[config.mk]
export PLATFORM = ihp-sg13g2
export DESIGN_NAME = uart_rx_frame_engine
export DESIGN_NICKNAME = d
export VERILOG_FILES = /design/src/rtl/uart_rx_pkg.sv /design/src/rtl/uart_rx_fifo.sv /design/src/rtl/uart_rx_frame_engine.sv
export SDC_FILE = /design/constraint.sdc
export NUM_CORES = 1
export LEC_CHECK = 0
export BUFFER_PORTS_ARGS = -buffer_cell sg13g2_buf_2
export CAP_MARGIN = 20
export CORE_UTILIZATION = 30
export CTS_CLUSTER_DIAMETER = 120
export DETAILED_ROUTE_END_ITERATION = 8
export PLACE_DENSITY_LB_ADDON = 0.15
export SYNTH_ARGS = -nofsm -noshare
export SYNTH_HDL_FRONTEND = slang
export SYNTH_SLANG_ARGS = --single-unit
[constraint.sdc]
create_clock -name PCLK -period 2.02 [get_ports PCLK]
set_clock_uncertainty 0.2 [all_clocks]
set_input_delay 0.101 -clock PCLK [delete_from_list [all_inputs] [get_ports PCLK]]
set_output_delay 0.101 -clock PCLK [all_outputs]
set_load 0.005 [all_outputs]
[src/rtl/uart_rx_pkg.sv]
// Shared types and constants for the UART receive frame engine:
// FSM state encoding, FIFO entry field positions and the parity helper.
package uart_rx_pkg;

  typedef enum logic [2:0] {
    IDLE     = 3'd0,
    START    = 3'd1,
    DATA     = 3'd2,
    PARITY   = 3'd3,
    STOP     = 3'd4,
    BRK_WAIT = 3'd5
  } rx_state_e;

  localparam int ENTRY_W      = 12;
  localparam int OE_IDX       = 11;
  localparam int BE_IDX       = 10;
  localparam int PE_IDX       = 9;
  localparam int FE_IDX       = 8;
  localparam int TIMEOUT_BITS = 32;

  // Unused high data bits are zero, so XOR over all eight bits is exact.
  function automatic logic parity_expected(input logic [7:0] data,
                                           input logic eps,
                                           input logic sps);
    if (sps) return ~eps;
    return eps ? ^data : ~^data;
  endfunction

endpackage

[src/rtl/uart_rx_fifo.sv]
// First-word fall-through FIFO with level/full/empty. i_wr_en and i_rd_en are
// already qualified by the caller: write only when not full or popping, read only when not empty.
module uart_rx_fifo #(
  parameter int DEPTH = 16,
  parameter int LVL_W = $clog2(DEPTH) + 1,
  parameter int W     = 12
) (
  input  logic             i_clk,
  input  logic             i_rst_n,
  input  logic             i_wr_en,
  input  logic [W-1:0]     i_wr_data,
  input  logic             i_rd_en,
  output logic [W-1:0]     o_rd_data,
  output logic             o_empty,
  output logic             o_full,
  output logic [LVL_W-1:0] o_level
);
  localparam int PTR_W = $clog2(DEPTH);

  logic [W-1:0]     r_mem [DEPTH];
  logic [PTR_W-1:0] r_wptr;
  logic [PTR_W-1:0] r_rptr;
  logic [LVL_W-1:0] r_level;

  always_ff @(posedge i_clk) begin
    if (i_wr_en) r_mem[r_wptr] <= i_wr_data;
  end

  always_ff @(posedge i_clk) begin
    if (!i_rst_n) begin
      r_wptr  <= '0;
      r_rptr  <= '0;
      r_level <= '0;
    end else begin
      if (i_wr_en) r_wptr <= r_wptr + 1'b1;
      if (i_rd_en) r_rptr <= r_rptr + 1'b1;
      case ({i_wr_en, i_rd_en})
        2'b10:   r_level <= r_level + 1'b1;
        2'b01:   r_level <= r_level - 1'b1;
        default: r_level <= r_level;
      endcase
    end
  end

  assign o_empty   = (r_level == '0);
  assign o_full    = (r_level == LVL_W'(DEPTH));
  assign o_level   = r_level;
  // Gate with empty so the head reads zero after reset and when drained.
  assign o_rd_data = o_empty ? '0 : r_mem[r_rptr];

endmodule

[src/rtl/uart_rx_frame_engine.sv]
// UART receive path: synchroniser, oversample tick, frame FSM, break/overrun
// tagging, level and timeout interrupts, feeding a 12-bit FWFT FIFO.
module uart_rx_frame_engine
  import uart_rx_pkg::*;
#(
  parameter int OVS   = 16,
  parameter int DIV_W = 16,
  parameter int DEPTH = 16,
  parameter int LVL_W = $clog2(DEPTH) + 1
) (
  input  logic             PCLK,
  input  logic             PRESETn,
  input  logic             cfg_en,
  input  logic [DIV_W-1:0] cfg_div,
  input  logic [1:0]       cfg_wlen,
  input  logic             cfg_pen,
  input  logic             cfg_eps,
  input  logic             cfg_sps,
  input  logic [LVL_W-1:0] cfg_ifls,
  input  logic             rxd,
  input  logic             rd_en,
  output logic [11:0]      rd_data,
  output logic             rx_empty,
  output logic             rx_full,
  output logic [LVL_W-1:0] rx_level,
  output logic             rx_intr,
  output logic             rt_intr,
  output rx_state_e        dbg_state
);
  localparam int SC_W     = $clog2(OVS);
  localparam int TO_LIMIT = TIMEOUT_BITS * OVS;
  localparam int TO_W     = $clog2(TO_LIMIT + 1);

  logic             r_sync1, r_sync2, w_rxs;
  logic [DIV_W-1:0] r_div_cnt;
  logic             w_tick;
  rx_state_e        r_state, w_state_nxt;
  logic [SC_W-1:0]  r_samp_cnt;
  logic [2:0]       r_bit_cnt;
  logic [7:0]       r_shift;
  logic             r_par_bit;
  logic             r_push_pend;
  logic [10:0]      r_push_entry;
  logic             r_oe;
  logic [TO_W-1:0]  r_to_cnt;
  logic             r_rx_intr;
  logic             w_mid_start, w_mid_bit, w_last_bit, w_break, w_stop_done, w_pe;
  logic             w_pop, w_push_ok, w_overrun;

  always_ff @(posedge PCLK) begin
    if (!PRESETn) begin
      r_sync1 <= 1'b1;
      r_sync2 <= 1'b1;
    end else begin
      r_sync1 <= rxd;
      r_sync2 <= r_sync1;
    end
  end
  assign w_rxs = r_sync2;

  always_ff @(posedge PCLK) begin
    if (!PRESETn)    r_div_cnt <= '0;
    else if (w_tick) r_div_cnt <= cfg_div;
    else             r_div_cnt <= r_div_cnt - 1'b1;
  end
  assign w_tick = (r_div_cnt == '0);

  assign w_mid_start = (r_samp_cnt == SC_W'(OVS/2 - 1));
  assign w_mid_bit   = (r_samp_cnt == SC_W'(OVS - 1));
  assign w_last_bit  = (r_bit_cnt == (3'(cfg_wlen) + 3'd4));
  assign w_break     = !w_rxs && (r_shift == '0) && (!cfg_pen || !r_par_bit);
  assign w_stop_done = cfg_en && w_tick && (r_state == STOP) && w_mid_bit;
  assign w_pe        = cfg_pen && (r_par_bit != parity_expected(r_shift, cfg_eps, cfg_sps));

  always_comb begin
    w_state_nxt = r_state;
    if (!cfg_en) begin
      w_state_nxt = IDLE;
    end else if (w_tick) begin
      case (r_state)
        IDLE:     if (!w_rxs) w_state_nxt = START;
        START:    if (w_mid_start) w_state_nxt = w_rxs ? IDLE : DATA;
        DATA:     if (w_mid_bit && w_last_bit) w_state_nxt = cfg_pen ? PARITY : STOP;
        PARITY:   if (w_mid_bit) w_state_nxt = STOP;
        STOP:     if (w_mid_bit) w_state_nxt = w_break ? BRK_WAIT : IDLE;
        BRK_WAIT: if (w_rxs) w_state_nxt = IDLE;
        default:  w_state_nxt = IDLE;
      endcase
    end
  end

  always_ff @(posedge PCLK) begin
    if (!PRESETn) begin
      r_state      <= IDLE;
      r_samp_cnt   <= '0;
      r_bit_cnt    <= '0;
      r_shift      <= '0;
      r_par_bit    <= 1'b0;
      r_push_pend  <= 1'b0;
      r_push_entry <= '0;
    end else begin
      r_state     <= w_state_nxt;
      r_push_pend <= w_stop_done;
      if (w_stop_done)
        r_push_entry <= w_break ? 11'h500 : {1'b0, w_pe, !w_rxs, r_shift};
      if (w_tick) begin
        case (r_state)
          IDLE: begin
            r_samp_cnt <= '0;
            r_bit_cnt  <= '0;
            r_shift    <= '0;
            r_par_bit  <= 1'b0;
          end
          START: r_samp_cnt <= w_mid_start ? '0 : r_samp_cnt + 1'b1;
          DATA, PARITY, STOP: begin
            if (w_mid_bit) begin
              r_samp_cnt <= '0;
              if (r_state == DATA) begin
                r_shift[r_bit_cnt] <= w_rxs;
                r_bit_cnt          <= r_bit_cnt + 1'b1;
              end
              if (r_state == PARITY) r_par_bit <= w_rxs;
            end else begin
              r_samp_cnt <= r_samp_cnt + 1'b1;
            end
          end
          default: ;
        endcase
      end
    end
  end

  // A push into a full FIFO is accepted only if the same cycle pops.
  assign w_pop     = rd_en && !rx_empty;
  assign w_push_ok = r_push_pend && (!rx_full || w_pop);
  assign w_overrun = r_push_pend && rx_full && !w_pop;

  always_ff @(posedge PCLK) begin
    if (!PRESETn) begin
      r_oe      <= 1'b0;
      r_to_cnt  <= '0;
      r_rx_intr <= 1'b0;
    end else begin
      if (w_overrun)      r_oe <= 1'b1;
      else if (w_push_ok) r_oe <= 1'b0;
      if (w_push_ok || w_pop || rx_empty)
        r_to_cnt <= '0;
      else if (w_tick && (r_state == IDLE) && (r_to_cnt < TO_W'(TO_LIMIT)))
        r_to_cnt <= r_to_cnt + 1'b1;
      r_rx_intr <= (cfg_ifls != '0) && (rx_level >= cfg_ifls);
    end
  end

  uart_rx_fifo #(.DEPTH(DEPTH), .LVL_W(LVL_W), .W(ENTRY_W)) u_fifo (
    .i_clk     (PCLK),
    .i_rst_n   (PRESETn),
    .i_wr_en   (w_push_ok),
    .i_wr_data ({r_oe, r_push_entry}),
    .i_rd_en   (w_pop),
    .o_rd_data (rd_data),
    .o_empty   (rx_empty),
    .o_full    (rx_full),
    .o_level   (rx_level)
  );

  assign rx_intr   = r_rx_intr;
  assign rt_intr   = (r_to_cnt == TO_W'(TO_LIMIT));
  assign dbg_state = r_state;

endmodule

==> metrics, run 1 <==
status=complete, no violations; first-pass GRT wire length=69.44 mm; Routed Antenna Nets=0; Root Buffer=buf_16; MaxCap Viol Count=0; Sequential Power Share=55.8%; Sw Share=16.41%; 1st-iter DRT viols=322; Synth Instances=1064; core footprint=79350 µm²; post-synth cell types=41; Hold Path Class=reg2reg; IO Port Bufs=54; Psw=2.196 mW; RSZ-0062 raised after global routing=no; Ys Warns=1; Setup Crit Path Kind=reg2out; cts bufs inserted=43; max-fanout violation count=0; synthesis-to-layout area growth=20.64%; clock edge transition at the registers on the reported setup and hold paths=0.03 ns; Crit Reg-Reg Endpoint=r_push_entry[8]; vias in the first global route=9395; Hold Path End=r_sync2; n_taps=0; CP required=1.72 ns; Clk pwr share=39.2%; synthesized area=24220 µm²; worst slew pin tran=0.3402 ns; final cell count without fillers=1474; CTS Buffer Depth=3; max incr delay on CP=0.30 ns; first drt pass iteration count=4; Placed Instances=1399; # rows=74; routability cong.=0.4911; combinational power share=5.0%; Post-synth top flop=dfrbpq_1; CP max FO=7; Metal2 Wirelength=23.40 mm; total grt overflow=0; hold slack=0.07106 ns; DIE AREA=101800 µm²; fin worst setup slack=0.1726 ns; Int Pwr=11.18 mW; initial antenna violation count=0; share of layout cells above drive strength 1=10.99%; DP HPWL=32.98 mm; period utilization=91.46%; commonest cells after routing, fill and taps aside=270 x tiehi, 269 x dfrbpq_1, 195 x mux2_1; VDD IR max=9.138 mV; Setup Viol. Count Final=0; startpoint types=flop; Metal3 wire len=21.89 mm; hold path cells=1; Crit path arrival time=1.55 ns; pre-CTS setup slack=0.2401 ns; Synth Register Bits=270; Initial Utilization=30.52%; All-Layer GR Usage=5.937%; CTS tree=done; die width=319.1 µm; Fmax=541.3 MHz; commonest non-fill, non-tap cell in the layout=tiehi; Slew Viols, Final=0; vias per inst=5.715; sequential area share after synthesis=54.62%; Hold Vio Cnt, Final=0; capturing element type of the critical path=output port; Post-route DRC=0; CP max stage cell=dfrbpq_1; Vert. Die Dim=319.1 µm; Slew headroom=86.43%; largest net degree at the start of global routing=9; setup bufs post-CTS=0; final setup TNS=0 ns; reg2reg start=r_div_cnt[12]; Worst-Skew Late Latency=0.26 ns; Tmin final=1.847 ns; Mean Syn Cell Area=22.76 µm²; Metal4 routed WL=223 µm; CTS sink cnt=270; DR vias=8424; Ports=55; average wire per standard cell=30.88 µm; htree depth=3; worst path cell trace=buf_4, buf_8, buf_2, mux4_1, mux4_1, nor2b_1, buf_2; flop2flop setup slack=0.24 ns; Hold Crit Start=r_sync1; PwrDens=458.0 nW/µm²; leakage=3302 nW; Worst R2R Path Depth=7; n_diodes=0; Final #Nets=1500; Routed Wire Length=45.51 mm
metrics by stage:
stage                     util (%)  area [µm²]  total power [mW]
after floorplan                  -       26170             8.132
after global placement       33.48       26570             8.157
after detailed placement     33.48       26570             8.162
after CTS                    36.81       29210             13.47
after global routing         36.82       29220             13.78
final                        36.82       29220             13.38
cell families after synthesis:
group,Yosys count,synth area share (%)
xor+xnor,36,2.158
flops,270,54.62
compound gates,106,4.202
mux,252,23.58
buf+inv,129,5.147
simple gates,270,10.27
other cells,1,0.02997
registers in the layout (all words and copies together) (netlist names), 3 cells and up, named ones only:
name and count:
r_bit_cnt 3, u_fifo.r_rptr 4, r_shift 8, r_to_cnt 10, r_samp_cnt 4, dbg_state 3
r_div_cnt 16, r_push_entry 11, u_fifo.r_wptr 4, u_fifo.r_mem 192, u_fifo.o_level 5
area by class of cell:
| type | instances | area, µm² |
|---|---|---|
| flip-flops and latches | 270 | 13230 |
| clock buffers | 49 | 2223 |
| inverters | 18 | 99.79 |
| tie cells | 270 | 1960 |
| repair buffers | 202 | 1958 |
| fillers | 4866 | 50130 |
| multi-input cells | 664 | 9742 |
| clock inverters | 1 | 7.258 |
worst max-delay path: cells and delay by family, from the launching register on:
| family | cells | cell delay (ns) |
|---|---|---|
| AND/OR/NAND/NOR | 1 | 0.07 |
| multiplexers | 2 | 0.38 |
| flip-flops | 1 | 0.30 |
| buffers and inverters | 4 | 0.52 |
per-layer routing:
metal   track usage (%)  vias up  share of wire [%]
Metal1                -     4582                  -
Metal2            13.54     3778                 51
Metal3            10.44       64                 48
Metal4                0        0               0.49
Metal5                0        -                  0
Yosys cell counts (all sizes together) (18+ instances only):
cell	count	share of area, %
xnor2	23	1.4
mux2	195	15
buf	111	4.7
nor2b	23	0.88
and2	19	0.71
mux4	57	9.0
inv	18	0.41
o21ai	46	1.7
nor3	24	0.99
a21oi	47	1.8
nand3	21	0.79
nor2	73	2.2
nand2	43	1.3
dfrbpq	270	55
nand2b	19	0.73
power by group through the flow:
stage | registers [mW] | clock network [mW] | logic [mW]
5_1_grt | 7.47 | 5.55 | 0.767
3_5_place_dp | 7.52 | 0 | 0.642
4_1_cts | 7.46 | 5.33 | 0.673
3_3_place_gp | 7.52 | 0 | 0.641
6_report | 7.46 | 5.24 | 0.675
2_1_floorplan | 7.51 | 0 | 0.618
worst max-delay path by stage:
stage | startpoint | end | slack, ns | cells after the start
after floorplan | u_fifo.o_level[3] | u_fifo.r_mem[15][8] | 0.42 | 10
after global placement | u_fifo.o_level[2] | rd_data[5] | 0.22 | 6
after detailed placement | u_fifo.o_level[2] | rd_data[5] | 0.24 | 6
after CTS | flop | rd_data[7] | 0.008 | 5
after global routing | flop | rd_data[2] | 0.02 | 7
final | flop | rd_data[7] | 0.17 | 7
timing repair:
action	4_1_cts	5_1_grt
pin swaps	0	0
hold buffers	25	0
endpoints found under the hold margin	28	0
endpoints found under the setup margin	6	8
resized for setup	1	3
Note: power is estimated with default switching activity, not from simulation.
==> inputs of run 2 (changes only) <==
--- a/config.mk
+++ b/config.mk
@@ -7,7 +7,7 @@
 export LEC_CHECK = 0
 export BUFFER_PORTS_ARGS = -buffer_cell sg13g2_buf_2
 export CAP_MARGIN = 20
-export CORE_UTILIZATION = 30
+export CORE_UTILIZATION = 33
 export CTS_CLUSTER_DIAMETER = 120
 export DETAILED_ROUTE_END_ITERATION = 8
 export PLACE_DENSITY_LB_ADDON = 0.15
==> metrics, run 2 (same netlist as run 1, synthesis figures left out) <==
status=complete, no violations (unchanged); Most flops, register=u_fifo.r_mem (unchanged); combinational power share=5.4% (was 5.0%); first drt pass iteration count=4 (unchanged); first-pass GRT wire length=65.82 mm (was 69.44 mm); Hold Crit Start=r_sync1 (unchanged); core footprint=72530 µm² (was 79350 µm²); Initial Utilization=33.39% (was 30.52%); DR vias=8423 (was 8424); commonest non-fill, non-tap cell in the layout=tiehi (unchanged); worst path cell trace=buf_8, buf_1, mux4_1, mux4_1, nor2b_1, buf_2 (was buf_4, buf_8, buf_2, mux4_1, mux4_1, nor2b_1, buf_2); clock edge transition at the registers on the reported setup and hold paths=0.02 ns (was 0.03 ns); CTS Buffer Depth=3 (unchanged); top flop regs=u_fifo.r_mem (192), r_div_cnt (16), r_push_entry (11) (unchanged); Sw Share=16.50% (was 16.41%); Root Buffer=buf_8 (was buf_16); Post-route DRC=0 (unchanged); Tmin final=1.837 ns (was 1.847 ns); final setup TNS=0 ns (unchanged); Worst-Skew Late Latency=0.32 ns (was 0.26 ns); Ports=55 (unchanged); Fmax=544.5 MHz (was 541.3 MHz); Bufs and invs on worst path=3 (was 4); max-fanout violation count=0 (unchanged); largest net degree at the start of global routing=9 (unchanged); htree depth=3 (unchanged); PwrDens=447.4 nW/µm² (was 458.0 nW/µm²); CP max stage cell=mux4_1 (was dfrbpq_1); CTS sink cnt=270 (unchanged); All-Layer GR Usage=6.114% (was 5.937%); Final #Nets=1504 (was 1500); Crit path arrival time=1.54 ns (was 1.55 ns); CP max FO=8 (was 7); Routed Wire Length=43.56 mm (was 45.51 mm); Setup Crit Path Kind=reg2out (unchanged); DP HPWL=32.38 mm (was 32.98 mm); startpoint types=flop (unchanged); Slew headroom=85.70% (was 86.43%); capturing element type of the critical path=output port (unchanged); max FFs per register=192 (unchanged); setup bufs post-CTS=0 (unchanged); leakage=2884 nW (was 3302 nW); Clk pwr share=37.3% (was 39.2%); Hold Path Class=reg2reg (unchanged); most numerous cell on the critical path=mux4_1; max incr delay on CP=0.29 ns (was 0.30 ns); vias in the first global route=9186 (was 9395); DIE AREA=93580 µm² (was 101800 µm²); Routed Antenna Nets=0 (unchanged); Filler cells=4339 (was 4866); n_diodes=0 (unchanged); Hold Vio Cnt, Final=0 (unchanged); Slew Viols, Final=0 (unchanged); vias per inst=5.699 (was 5.715); share of layout cells above drive strength 1=10.62% (was 10.99%); reg2reg start=r_div_cnt[12] (unchanged); Psw=2.145 mW (was 2.196 mW); # rows=71 (was 74); average wire per standard cell=29.47 µm (was 30.88 µm); Crit path max-delay family=multiplexers (was buffers and inverters); routability cong.=0.4958 (was 0.4911); VDD IR max=9.343 mV (was 9.138 mV); CP required=1.72 ns (about the same); MaxCap Viol Count=0 (unchanged); 1st-iter DRT viols=318 (was 322); period utilization=90.92% (was 91.46%); IO Port Bufs=54 (unchanged); Int Pwr=10.85 mW (was 11.18 mW); RSZ-0062 raised after global routing=no (unchanged); commonest cells after routing, fill and taps aside=270 x tiehi, 268 x dfrbpq_1, 195 x mux2_1 (was 270 x tiehi, 269 x dfrbpq_1, 195 x mux2_1); n_taps=0 (unchanged); Vert. Die Dim=305.9 µm (was 319.1 µm); Setup Viol. Count Final=0 (unchanged); die width=305.9 µm (was 319.1 µm); total grt overflow=0 (unchanged); total power=13.00 mW (was 13.38 mW); worst slew pin tran=0.3584 ns (was 0.3402 ns); CTS tree=done (unchanged); synthesis-to-layout area growth=19.96% (was 20.64%); cts bufs inserted=43 (unchanged); initial antenna violation count=0 (unchanged); Sequential Power Share=57.4% (was 55.8%)
run 2: cell count changes in the layout (fill, tap and decap cells not counted), sizes merged:
cell,change
buf,+2
dlygate4sd3,+2
run 2: routing by layer:
metal	up-vias	share of wire, %	GRT usage, %	routed length (µm)
Metal2	3779	51	13.74	22070
Metal5	-	0	0	0
Metal3	49	49	10.93	21170
Metal4	0	0.73	0	319
Metal1	4595	-	-	-
run 2: worst register-to-register path, stage delays in order (launching register included):
cell and delay (ns):
dfrbpq_1 0.22, or4_1 0.26, or4_1 0.31, nor3_2 0.25, buf_1 0.17, buf_1 0.14, nand2b_1 0.09, a21oi_1 0.06
run 2: path summary, 6_finish.rpt:
kind,to,slack (ns),depth (start not counted)
worst min-delay path,r_sync2,0.07,1
worst min register to register,r_sync2,0.07,1
worst max register to register,r_push_entry[4],0.20,7
worst max-delay path,rd_data[1],0.18,6
run 2: area by class of cell:
type,count,area (µm²),area share (%)
Timing Repair Buffer,206,1987,6.839
Clock inverter,1,7.258,0.02498
Clock buffer,49,2027,6.976
Multi-Input combinational cell,664,9742,33.53
Tie cell,270,1960,6.745
Inverter,18,99.79,0.3435
Sequential cell,270,13230,45.54
run 2: what timing repair did:
action / 4_1_cts / 5_1_grt
pin swaps: 0 / 0
hold endpoints to repair: 39 / 0
hold buffers: 27 / 0
endpoints found under the setup margin: 3 / 11
gates resized for setup: 2 / 4
cloned: 0 / 0
run 2: through the flow:
step	hold slack (ns)	util, %	setup WS (ns)	instances	instance area (µm²)
2_1_floorplan	-0.002249	-	0.4204	1333	26170
3_3_place_gp	0.06464	36.62	0.1964	1401	26560
3_5_place_dp	0.06543	36.62	0.1908	1401	26560
4_1_cts	0.08344	40.04	0.02925	1478	29040
5_1_grt	0.09315	40.06	0.03682	1478	29050
6_report	0.07418	40.06	0.1834	1478	29050
run 2: power by group through the flow:
stage,combinational [mW],sequential (mW),clock [mW]
floorplan,0.618,7.51,0
finish,0.697,7.46,4.84
CTS,0.690,7.46,4.92
global placement,0.653,7.52,0
detailed placement,0.656,7.52,0
global route,0.778,7.47,5.12
